`src/rtl/stump_io_ctrl.sv`:
```
// Purpose : memory-mapped I/O block on the Stump CPU bus (LED, switches, timer, TX FIFO).
// Latency : reads are combinational; writes land on the clock edge; switches see 2 edges of latency.
// Backpr. : TX FIFO drains over tx_valid/tx_ready; a push into a full FIFO is dropped and flags ovf.
//
// Ports
//   clk, rst            clock; synchronous active-low reset
//   address, wdata      CPU address and data_out
//   mem_wen, mem_ren    CPU write / read strobes
//   io_sel              address falls inside the 16-word window
//   io_rdata            read data, zero unless io_sel && mem_ren
//   sw_in               asynchronous switch inputs
//   led                 LED register
//   tx_data, tx_valid   FIFO head byte and non-empty flag
//   tx_ready            consumer takes the head this cycle
//
// Register map (address[3:0])
//   0 LED  RW | 1 SW R | 2 TIMER RW | 3 TCTRL {wrap(W1C),en} | 4 TXDATA W
//   5 TXSTAT {count[7:4], ovf(W1C)[2], empty[1], full[0]} | 6..15 read 0

module stump_io_ctrl #(
  parameter logic [15:0] IO_BASE    = 16'hFF00,
  parameter int          FIFO_DEPTH = 4,
  parameter int          PRESCALE   = 16,
  parameter int          LED_W      = 8,
  parameter int          SW_W       = 8
) (
  input  logic              clk,
  input  logic              rst,
  input  logic [15:0]       address,
  input  logic [15:0]       wdata,
  input  logic              mem_wen,
  input  logic              mem_ren,
  output logic              io_sel,
  output logic [15:0]       io_rdata,
  input  logic [SW_W-1:0]   sw_in,
  output logic [LED_W-1:0]  led,
  output logic [7:0]        tx_data,
  output logic              tx_valid,
  input  logic              tx_ready
);

  localparam int PTR_W = (FIFO_DEPTH > 1) ? $clog2(FIFO_DEPTH) : 1;
  localparam int CNT_W = PTR_W + 1;
  localparam int PRE_W = (PRESCALE > 1) ? $clog2(PRESCALE) : 1;

  localparam logic [PRE_W-1:0] PRE_LAST = PRE_W'(PRESCALE - 1);
  localparam logic [CNT_W-1:0] CNT_FULL = CNT_W'(FIFO_DEPTH);

  localparam logic [3:0] OFF_LED    = 4'd0;
  localparam logic [3:0] OFF_SW     = 4'd1;
  localparam logic [3:0] OFF_TIMER  = 4'd2;
  localparam logic [3:0] OFF_TCTRL  = 4'd3;
  localparam logic [3:0] OFF_TXDATA = 4'd4;
  localparam logic [3:0] OFF_TXSTAT = 4'd5;

  // ---------------------------------------------------------------------------
  // State
  // ---------------------------------------------------------------------------
  logic [LED_W-1:0] led_q,     led_d;
  logic [SW_W-1:0]  sw_meta_q, sw_sync_q;
  logic [15:0]      timer_q,   timer_d;
  logic [PRE_W-1:0] pre_q,     pre_d;
  logic             en_q,      en_d;
  logic             wrap_q,    wrap_d;
  logic             ovf_q,     ovf_d;
  logic [PTR_W-1:0] wp_q,      wp_d;
  logic [PTR_W-1:0] rp_q,      rp_d;
  logic [CNT_W-1:0] cnt_q,     cnt_d;
  logic [7:0]       mem_q [FIFO_DEPTH];

  // ---------------------------------------------------------------------------
  // Address decode
  // ---------------------------------------------------------------------------
  logic [3:0] off;
  logic       wr_en;
  logic       wr_led, wr_timer, wr_tctrl, wr_txdata, wr_txstat;

  assign io_sel    = (address[15:4] == IO_BASE[15:4]);
  assign off       = address[3:0];
  assign wr_en     = mem_wen && io_sel;
  assign wr_led    = wr_en && (off == OFF_LED);
  assign wr_timer  = wr_en && (off == OFF_TIMER);
  assign wr_tctrl  = wr_en && (off == OFF_TCTRL);
  assign wr_txdata = wr_en && (off == OFF_TXDATA);
  assign wr_txstat = wr_en && (off == OFF_TXSTAT);

  // ---------------------------------------------------------------------------
  // FIFO control: full/empty come from the registered count, so a push seen
  // while full is rejected even if the head pops on the same edge.
  // ---------------------------------------------------------------------------
  logic fifo_full, fifo_empty;
  logic push, pop, ovf_evt;

  assign fifo_full  = (cnt_q == CNT_FULL);
  assign fifo_empty = (cnt_q == '0);
  assign push       = wr_txdata && !fifo_full;
  assign ovf_evt    = wr_txdata &&  fifo_full;
  assign pop        = !fifo_empty && tx_ready;

  assign tx_valid = !fifo_empty;
  assign tx_data  = mem_q[rp_q];
  assign led      = led_q;

  always_comb begin
    wp_d  = wp_q;
    rp_d  = rp_q;
    cnt_d = cnt_q;
    if (push) wp_d = wp_q + PTR_W'(1);
    if (pop)  rp_d = rp_q + PTR_W'(1);
    case ({push, pop})
      2'b10:   cnt_d = cnt_q + CNT_W'(1);
      2'b01:   cnt_d = cnt_q - CNT_W'(1);
      default: cnt_d = cnt_q;
    endcase
  end

  // Overflow is sticky; a fresh overflow outranks a same-edge clear.
  always_comb begin
    ovf_d = ovf_q;
    if (ovf_evt)
      ovf_d = 1'b1;
    else if (wr_txstat && wdata[2])
      ovf_d = 1'b0;
  end

  // ---------------------------------------------------------------------------
  // Timer
  // ---------------------------------------------------------------------------
  logic tick, timer_inc, wrap_evt;

  assign tick      = en_q && (pre_q == PRE_LAST);
  // A CPU load of TIMER takes priority over the tick on the same edge.
  assign timer_inc = tick && !wr_timer;
  assign wrap_evt  = timer_inc && (timer_q == 16'hFFFF);

  always_comb begin
    pre_d = pre_q;
    if (wr_timer)
      pre_d = '0;
    else if (en_q)
      pre_d = tick ? '0 : pre_q + PRE_W'(1);
  end

  always_comb begin
    timer_d = timer_q;
    if (wr_timer)
      timer_d = wdata;
    else if (timer_inc)
      timer_d = timer_q + 16'd1;
  end

  always_comb begin
    en_d   = wr_tctrl ? wdata[0] : en_q;
    wrap_d = wrap_q;
    // Hardware setting wrap wins over a same-edge write-1-to-clear.
    if (wrap_evt)
      wrap_d = 1'b1;
    else if (wr_tctrl && wdata[1])
      wrap_d = 1'b0;
  end

  always_comb begin
    led_d = wr_led ? wdata[LED_W-1:0] : led_q;
  end

  // ---------------------------------------------------------------------------
  // Read mux (reflects pre-write state when wen and ren coincide)
  // ---------------------------------------------------------------------------
  always_comb begin
    io_rdata = '0;
    if (io_sel && mem_ren) begin
      case (off)
        OFF_LED:    io_rdata[LED_W-1:0] = led_q;
        OFF_SW:     io_rdata[SW_W-1:0]  = sw_sync_q;
        OFF_TIMER:  io_rdata            = timer_q;
        OFF_TCTRL:  io_rdata[1:0]       = {wrap_q, en_q};
        OFF_TXSTAT: begin
          io_rdata[0]   = fifo_full;
          io_rdata[1]   = fifo_empty;
          io_rdata[2]   = ovf_q;
          io_rdata[7:4] = 4'(cnt_q);
        end
        default:    io_rdata = '0;
      endcase
    end
  end

  // ---------------------------------------------------------------------------
  // Registers
  // ---------------------------------------------------------------------------
  always_ff @(posedge clk) begin
    if (!rst) begin
      led_q     <= '0;
      sw_meta_q <= '0;
      sw_sync_q <= '0;
      timer_q   <= '0;
      pre_q     <= '0;
      en_q      <= 1'b0;
      wrap_q    <= 1'b0;
      ovf_q     <= 1'b0;
      wp_q      <= '0;
      rp_q      <= '0;
      cnt_q     <= '0;
    end else begin
      led_q     <= led_d;
      sw_meta_q <= sw_in;
      sw_sync_q <= sw_meta_q;
      timer_q   <= timer_d;
      pre_q     <= pre_d;
      en_q      <= en_d;
      wrap_q    <= wrap_d;
      ovf_q     <= ovf_d;
      wp_q      <= wp_d;
      rp_q      <= rp_d;
      cnt_q     <= cnt_d;
    end
  end

  // Storage needs no reset: the count gates visibility of every entry.
  always_ff @(posedge clk) begin
    if (rst && push)
      mem_q[wp_q] <= wdata[7:0];
  end

endmodule

```
`config.mk`:
```
export PLATFORM = asap7
export DESIGN_NAME = stump_io_ctrl
export DESIGN_NICKNAME = d
export VERILOG_FILES = /design/src/rtl/stump_io_ctrl.sv
export SDC_FILE = /design/constraint.sdc
export NUM_CORES = 1
export LEC_CHECK = 0
export ABC_AREA = 1
export BUFFER_PORTS_ARGS = -buffer_cell BUFx4_ASAP7_75t_R
export CORE_MARGIN = 1
export CORE_UTILIZATION = 50
export CORNER = WC
export CTS_CLUSTER_DIAMETER = 10
export CTS_CLUSTER_SIZE = 25
export DETAILED_ROUTE_END_ITERATION = 6
export GPL_TIMING_DRIVEN = 0
export MAX_ROUTING_LAYER = M5
export PLACE_DENSITY = 0.74
export SLEW_MARGIN = 20
export SYNTH_ARGS = -nofsm -noshare
export SYNTH_HDL_FRONTEND = slang
export SYNTH_SLANG_ARGS = --single-unit
```
`constraint.sdc`:
```
# times in ps, capacitances in fF
create_clock -name clk -period 1030 [get_ports clk]
set_input_delay 309 -clock clk [delete_from_list [all_inputs] [get_ports clk]]
set_output_delay 309 -clock clk [all_outputs]
set_load 1 [all_outputs]
```
==> results of run 1 <==
registers in the layout, indices dropped and copies added (netlist names), named ones only:
name	cells
en_q	1
timer_q	16
ovf_q	1
sw_meta_q	8
wp_q	2
cnt_q	3
pre_q	4
mem_q	32
sw_sync_q	8
rp_q	2
wrap_q	1
led	8
worst register-to-register path: stages, from the launching register on:
cell and delay (ps):
DFFHQNx1 104, INVx2 32, AND3x1 42, BUFx3 41, INVx2 34, NAND3x1 68, BUFx3 70, OAI21x1 27
OAI21x1 18
per-layer routing:
layer | GRT usage, % | share of wire, % | up-vias | wire [um]
M2 | 21.6 | 39 | 2929 | 620
M6 | - | 0 | 0 | 0
M5 | 2.80 | 2.4 | 0 | 38
M1 | - | - | 2192 | -
M4 | 2.17 | 7.3 | 50 | 117
M7 | - | 0 | - | 0
M3 | 20.3 | 51 | 255 | 816
synthesized netlist by cell type (11+ instances only):
cell / count / area [um^2]
OAI21x1: 80 / 9.33
DFFHQNx1: 88 / 25.7
NOR2x1: 55 / 4.81
AND2x2: 23 / 2.01
OR3x1: 11 / 0.962
AOI21x1: 20 / 2.33
INVx1: 92 / 4.02
AO21x1: 44 / 3.85
NAND2x1: 59 / 5.16
BUFx2: 19 / 1.39
AND3x1: 29 / 2.54
OA21x2: 12 / 1.22
power breakdown:
group          total [uW]  leakage [uW]  switching (uW)  internal, uW
logic                12.0          1.01            5.97          4.99
clock network        62.5        0.0451            29.5          33.0
registers            79.9         0.225           0.239          79.5
total                 154          1.28            35.7           117
worst paths after layout:
| kind | to | slack, ps | cells after the start |
|---|---|---|---|
| hold reg to reg | sw_sync_q[0] | 66 | 1 |
| hold / removal | sw_sync_q[0] | 66 | 1 |
| setup / recovery | io_rdata[7] | 71 | 10 |
| setup reg to reg | mem_q[1][3] | 571 | 8 |
layout make-up:
cell class                 count  area (um^2)
buffer                        34         3.22
multi-input combinational    403         43.0
timing repair buffer          78         7.96
fill                         790         60.3
clock buffer                  13         2.07
sequential                    88         25.7
tap                           90         2.62
inverter                      99         4.46
clock inverter                 3        0.306
stage by stage:
step           cell area (um^2)  setup slack, ps  hold WS [ps]  instances  utilization [%]
3_5_place_dp               86.9             72.0          72.2        792             58.1
6_report                   89.3             70.8          66.3        808             59.7
2_1_floorplan              76.4              171          71.7        624                -
5_1_grt                    89.3             57.4          69.7        808             59.7
3_3_place_gp               86.9             72.9          71.9        792             58.1
4_1_cts                    89.3             70.6          66.0        808             59.7
cells by family (layout without fill, tap and decap cells):
logic type      after synthesis  after routing  synth area share, %
buf+inv                     133            227                 10.1
compound gates              181            181                 26.5
simple gates                220            220                 29.4
xor+xnor                      2              2                0.420
flops                        88             88                 33.6
==> out/qor.csv, run 1 <==
metric;value;unit
clock_sinks;88;
finalCritPeriodShare;93.1;%
period_minus_slack;959;ps
hold_start;sw_meta_q[0];
ant_nets;0;
io_pins;79;
routabilityCongestion;0.589;
startpoint;address[9];
most-common-layout-cells;INVx1 (92), DFFHQNx1 (88), BUFx4 (87), OAI21x1 (80), NAND2x1 (59);
crit_arrival;650;ps
max_stage_delay;49;ps
finalClockSkew;6.38;ps
synth_area;76.4;um^2
hold_path.class;flip-flop to flip-flop;
dp_hpwl;1260;um
p_per_area;1730;nW/um^2
htree_levels;3;
cts.path.max_buffers;2;
grt_pass1_vias;5281;
grt_pass1_wl;2550;um
cts_root_buf;BUFx4;
worst_ep_required_time;721;ps
yosysWarnings;1;
path_cells;BUFx4 -> AND2x2 -> NAND2x2 -> NOR2x2 -> AND3x1 -> BUFx2 -> NAND2x1 -> AND2x2 -> NOR2x1 -> BUFx4;
hold_viol_final;0;
leakage;1.28;uW
cp_slowest_cell;AND2x2;
ir_drop;609;uV
fmax;1.04;GHz
grt_overflow_total;0;
crit_buf_inv;3;
drc_errors;0;
postCtsSetupBuffers;0;
area_growth;17.0;%
relSlewSlack;44.8;%
cts_resized;0;
synth_area_per_cell;0.122;um^2
tightest_slew;177;ps
synth_nets;669;
insertion_delay;97;ps
drv_cap;0;
path_max_fanout;10;
fp.dieH;14.4;um
vias;5426;
crit_type;input pin to output pin;
synth_cell_types;36;
initial_core_util;51.0;%
finalPower;154;uW
cts_tree;built;
cts_buffers;9;
diodes;0;
endpoint_kind;output pin;
synthFlopType;DFFHQNx1;
num_rows;45;
final_nets;758;
rsz0062_at_grt;no;
drive_gt1_share;29.1;%
ys_seq_area_share;33.6;%
postCtsHoldBufs;0;
viasPerCell;6.72;
start_kind;input pin;
drt_iter0_drc;89;
io_buffers;78;
status;finished, final reports clean;
coreArea;150;um^2
slew_viol_final;0;
synth_seq_cells;88;
wirelength;1590;um
die-area;206;um^2
async_reset_ff_share;0;%
firstDrtPassIters;4;
reg2reg_from;cnt_q[2];
track_usage;12.6;%
setup_viol;0;
avgRoutedWirePerCell;1.97;um
syn_inst;624;
cts.clk_slew.worst_paths;42;ps
layout_commonest_cell;INVx1;
fin_tns_setup;0;ps
critPathTopFamily;simple AND/OR/NAND/NOR gates;
die_w;14.4;um
grt_max_degree;16;
Note: power is estimated with default switching activity, not from simulation.
==> run 2, diff against run 1 <==
Settings changed: GPL_TIMING_DRIVEN 0 to default, PLACE_DENSITY 0.74 to 0.76.
Clock period 1030 ps to 1090 ps, I/O delays scaled along.
==> run 2 against run 1 <==
Compared with the run above: critical path depth stayed put; power fell by 15%; combinational power down 9%; worst setup slack improved by 23 ps.
==> out/qor.csv, run 2 (synthesis results as in run 1) <==
metric;value;unit;change
crit_type;input pin to output pin;;
tightest_slew;242;ps;+65.1 ps
relSlewSlack;24.4;%;-20 points
cts_root_buf;BUFx4;;
vias;5288;;-2.5%
max_stage_delay;51;ps;+2 ps
p_per_area;1530;nW/um^2;-11%
io_buffers;78;;unchanged
ant_nets;0;;unchanged
insertion_delay;98;ps;about the same
drt_iter0_drc;94;;+5.6%
layout_commonest_cell;INVx1;;
rsz0062_at_grt;no;;
firstDrtPassIters;3;;-1
power_frac_comb;8.3;%;+0.6 points
crit_arrival;669;ps;+19 ps
fp.dieH;14.4;um;unchanged
track_usage;12.2;%;-0.38 points
postCtsHoldBufs;0;;unchanged
grt_pass1_vias;5231;;-0.95%
grt_max_degree;31;;+15
regMostFlops;mem_q;;
fin_tns_setup;0;ps;unchanged
m2_usage;20.4;%;-1.2 points
drive_gt1_share;26.2;%;-2.9 points
setup_viol;0;;unchanged
postCtsSetupBuffers;0;;unchanged
cts_tree;built;;
finalCritPeriodShare;91.3;%;
most-common-layout-cells;INVx1 (91), DFFHQNx1 (88), BUFx4 (87), OAI21x1 (80), NAND2x1 (59);;
clock_sinks;88;;unchanged
die_w;14.4;um;unchanged
htree_levels;3;;unchanged
dp_hpwl;1180;um;-6.1%
path_cells;BUFx4 -> AND2x2 -> NAND2x2 -> NOR2x2 -> AND3x1 -> BUFx2 -> NAND2x1 -> AND2x2 -> NOR2x1 -> BUFx4;;
hold_slack;71.9;ps;+5.59 ps
die-area;206;um^2;unchanged
switchingPower;34.8;uW;-2.6%
status;finished, final reports clean;;
final_nets;728;;-4.0%
grt_use_m4;2.49;%;+0.32 points
cts_resized;0;;unchanged
p_seq_share;57.4;%;+5.6 points
power.share.clock;34.4;%;-6.1 points
area_growth;12.5;%;
viasPerCell;6.80;;+1.2%
grt_overflow_total;0;;unchanged
cts_buffers;9;;unchanged
initial_core_util;51.0;%;unchanged
worst_slack;94.3;ps;+23.5 ps
grt_pass1_wl;2480;um;-3.0%
fmax;1.00;GHz;
drv_cap;0;;unchanged
power_switching_share;26.4;%;+3.3 points
hold_path.class;flip-flop to flip-flop;;
use_m3;19.5;%;-0.80 points
io_pins;79;;unchanged
finalClockSkew;7.05;ps;+0.668 ps
avgRoutedWirePerCell;1.98;um;+0.34%
leakage;1.17;uW;-8.5%
cp_slowest_cell;AND2x2;;
start_kind;input pin;;
num_rows;45;;unchanged
routabilityCongestion;0.613;;+4.1%
power.internal;95.6;uW;-19%
reg_top3;mem_q (32), timer_q (16);;
finalPower;132;uW;-15%
coreArea;150;um^2;unchanged
wirelength;1540;um;-3.4%
post-place-cells;762;;-3.8%
period_minus_slack;996;ps;
ir_drop;600;uV;-1.6%
hold_viol_final;0;;unchanged
finalNonFillerCells;778;;-3.7%
worst_ep_required_time;763;ps;+42 ps
cts.path.max_buffers;2;;unchanged
largest_register_ffs;32;;unchanged
drc_errors;0;;unchanged
slew_viol_final;0;;unchanged
diodes;0;;unchanged
cts.clk_slew.worst_paths;44;ps;+2 ps
dp_slack;93.8;ps;+21.8 ps
busiest_layer;M2;;
endpoint_kind;output pin;;
path_max_fanout;10;;unchanged
[run 2: worst max-delay path, delay by kind of cell]
family / cells / cell delay [ps]
buffers and inverters: 3 / 127
and+or+nand+nor: 7 / 212
[run 2: routing by layer]
metal,wire length (um),part of all wire (%)
M5,50,3.2
M7,0,0
M4,123,8.0
M2,587,38
M3,776,50
M6,0,0
[run 2: stage by stage]
step | utilization, % | area [um^2]
finish | 57.4 | 85.9
global placement | 56.2 | 84.0
detailed placement | 56.2 | 84.0
global route | 57.4 | 85.9
floorplan | - | 76.4
CTS | 57.4 | 85.9
[run 2: final cells by class]
type / instances / area (um^2)
clock inverter: 6 / 0.846
tap: 90 / 2.62
multi-input combinational: 403 / 43.0
fill: 778 / 63.7
timing repair buffer: 82 / 8.25
sequential: 88 / 25.7
inverter: 99 / 4.48
clock buffer: 10 / 1.04
[run 2: worst paths after layout]
path,cells after the start,endpoint,slack (ps),start
worst max-delay path,10,io_rdata[6],94,address[9]
worst max register to register,7,mem_q[2][3],513,cnt_q[2]
worst min register to register,1,sw_sync_q[2],72,sw_meta_q[2]
worst min-delay path,1,sw_sync_q[2],72,sw_meta_q[2]
[run 2: power groups by stage]
| stage | clock (uW) | combinational, uW | sequential, uW |
|---|---|---|---|
| 6_report | 45.2 | 10.9 | 75.5 |
| 5_1_grt | 47.7 | 11.3 | 75.5 |
| 4_1_cts | 45.3 | 10.9 | 75.5 |
| 3_5_place_dp | 0 | 10.9 | 78.8 |
| 3_3_place_gp | 0 | 10.8 | 78.8 |
| 2_1_floorplan | 0 | 5.93 | 78.8 |
==> run 3, diff against run 2 <==
Clock period 1090 ps to 1079 ps, I/O delays scaled along.
==> run 3 against run 2 <==
Compared with the run above: sequential share of layout area decreased by 0.12 points; combinational power about the same; wire length decreased by 0.91%; core utilization increased by 0.23 points; flip-flop and latch count unchanged; global-route usage decreased by 0.13 points; count of clock-buffer cells in the layout increased by 3; critical path depth decreased by 2; cell count decreased by 0.13%; worst setup slack got worse by 18 ps; register-to-register slack got worse by 9 ps; highest routed layer unchanged.
==> out/qor.csv, run 3 (synthesis results as in run 1) <==
metric;value;unit;change
cts.path.max_buffers;2;;unchanged
cts_tree;built;;
die_w;14.4;um;unchanged
hold_depth;1;;unchanged
crit_buf_inv;3;;unchanged
setup_viol;0;;unchanged
area_growth;13.0;%;
cts_root_buf;BUFx4;;
ir_drop;611;uV;+2.0%
firstDrtPassIters;3;;unchanged
fin_tns_setup;0;ps;unchanged
status;finished, final reports clean;;
worst_ep_required_time;755;ps;-8 ps
finalClockSkew;6.81;ps;-0.241 ps
path_max_fanout;15;;+5
insertion_delay;96;ps;about the same
critPathTopFamily;buffers and inverters;;
period_minus_slack;1003;ps;
fp.dieH;14.4;um;unchanged
initial_core_util;51.0;%;unchanged
regMostFlops;mem_q;;
fmax;0.997;GHz;
dp_hpwl;1180;um;+0.10%
topRoutingLayerUsed;M5;;
relSlewSlack;23.6;%;-0.77 points
reg2reg_from;cnt_q[2];;
wirelength;1530;um;-0.91%
rsz0062_at_grt;no;;
io_pins;79;;unchanged
tightest_slew;244;ps;+2.45 ps
worst_slack;76.3;ps;-18.0 ps
clock_sinks;88;;unchanged
postCtsSetupBuffers;0;;unchanged
endpoint_kind;output pin;;
regArea;25.7;um^2;unchanged
largest_register_ffs;32;;unchanged
htree_levels;3;;unchanged
cp_slowest_cell;BUFx2;;
max_stage_delay;86;ps;+35 ps
leakage;1.18;uW;+1.2%
m3WireLength;755;um;-2.7%
ant_nets;0;;unchanged
n_fill_cell;782;;+0.51%
final_nets;727;;-0.14%
grt_max_degree;31;;unchanged
cts_resized;0;;unchanged
ff2ff_setup_slack;504;ps;-9 ps
drt_iter0_drc;90;;-4.3%
cts.clk_slew.worst_paths;42;ps;-3 ps
worst_hold_path.endpoint;sw_sync_q[7];;
finalPower;145;uW;+10%
grt_overflow_total;0;;unchanged
io_buffers;78;;unchanged
viasPerCell;6.69;;-1.6%
most-common-layout-cells;INVx1 (91), DFFHQNx1 (88), BUFx4 (87), OAI21x1 (80), NAND2x1 (59);;
routabilityCongestion;0.607;;-0.91%
p_per_area;1680;nW/um^2;+9.7%
hold_path.class;flip-flop to flip-flop;;
grt_pass1_wl;2450;um;-1.0%
track_usage;12.1;%;-0.13 points
drv_cap;0;;unchanged
hold_start;sw_meta_q[7];;
layout_commonest_cell;INVx1;;
wl_m2;596;um;+1.5%
vias;5198;;-1.7%
start_kind;input pin;;
diodes;0;;unchanged
drive_gt1_share;26.1;%;-0.11 points
postCtsHoldBufs;0;;unchanged
rr_worst_depth;7;;unchanged
r2r_end;mem_q[1][7];;
grt_pass1_vias;5117;;-2.2%
cts_buffers;9;;unchanged
hold_slack;68.2;ps;-3.73 ps
crit_type;input pin to output pin;;
fin_util;57.7;%;+0.23 points
worst_path_most_repeated_cell;BUFx4;;
path_cells;BUFx4 -> NOR2x2 -> AND3x1 -> BUFx2 -> AOI22x1 -> OAI21x1 -> OA21x2 -> BUFx4;;
num_rows;45;;unchanged
hold_viol_final;0;;unchanged
multi_input_area;43.0;um^2;unchanged
reg_top3;mem_q (32), timer_q (16);;
crit_arrival;679;ps;+10 ps
m4_length;112;um;-8.9%
die-area;206;um^2;unchanged
finalCritPeriodShare;92.9;%;
crit_cells;8;;-2
dp_slack;76.9;ps;-16.9 ps
drc_errors;0;;unchanged
slew_viol_final;0;;unchanged
avgRoutedWirePerCell;1.96;um;-0.78%
coreArea;150;um^2;unchanged
==> run 3: cell types whose count changed in the layout (fill, tap and decap cells not counted) <==
cell / change
BUFx24: +2
INVx5: -1
INVx3: -1
CKINVDCx6p67: -1
==> run 3: power by group <==
part / internal [uW] / switching (uW)
clock network: 29.8 / 27.8
logic: 4.54 / 5.46
registers: 75.9 / 0.228
total: 110 / 33.5
==> run 3: final cells by class <==
type / instances / share of cell area [%]
clock buffer: 13 / 2.30
sequential: 88 / 29.7
clock inverter: 3 / 0.372
tap: 90 / 3.04
timing repair buffer: 81 / 9.48
inverter: 99 / 5.19
multi-input combinational: 403 / 49.9
==> run 3: how the worst max path moves through the flow <==
stage	from	end	slack [ps]
after floorplan	address[10]	io_rdata[2]	191
after global placement	address[2]	io_rdata[0]	84
after detailed placement	address[2]	io_rdata[0]	77
after CTS	address[2]	io_rdata[0]	77
after global routing	address[2]	io_rdata[0]	61
final	address[2]	io_rdata[0]	76
==> run 3: per-stage QoR <==
stage	cells	instance area, um^2
floorplan	624	76.4
global placement	761	84.0
detailed placement	761	84.0
CTS	777	86.3
global route	777	86.3
finish	777	86.3
==> run 3: worst reg2reg max path, delay by kind of cell, from the launching register on <==
family,cells,stage delay [ps]
buf+inv,3,196
simple gates,2,199
compound gates,2,53
flops,1,104
==> run 3: routing by layer <==
layer,up-vias,GRT usage (%)
M7,-,-
M6,0,-
M5,0,3.37
M4,62,2.30
M3,271,18.9
M2,2735,20.6
M1,2130,-
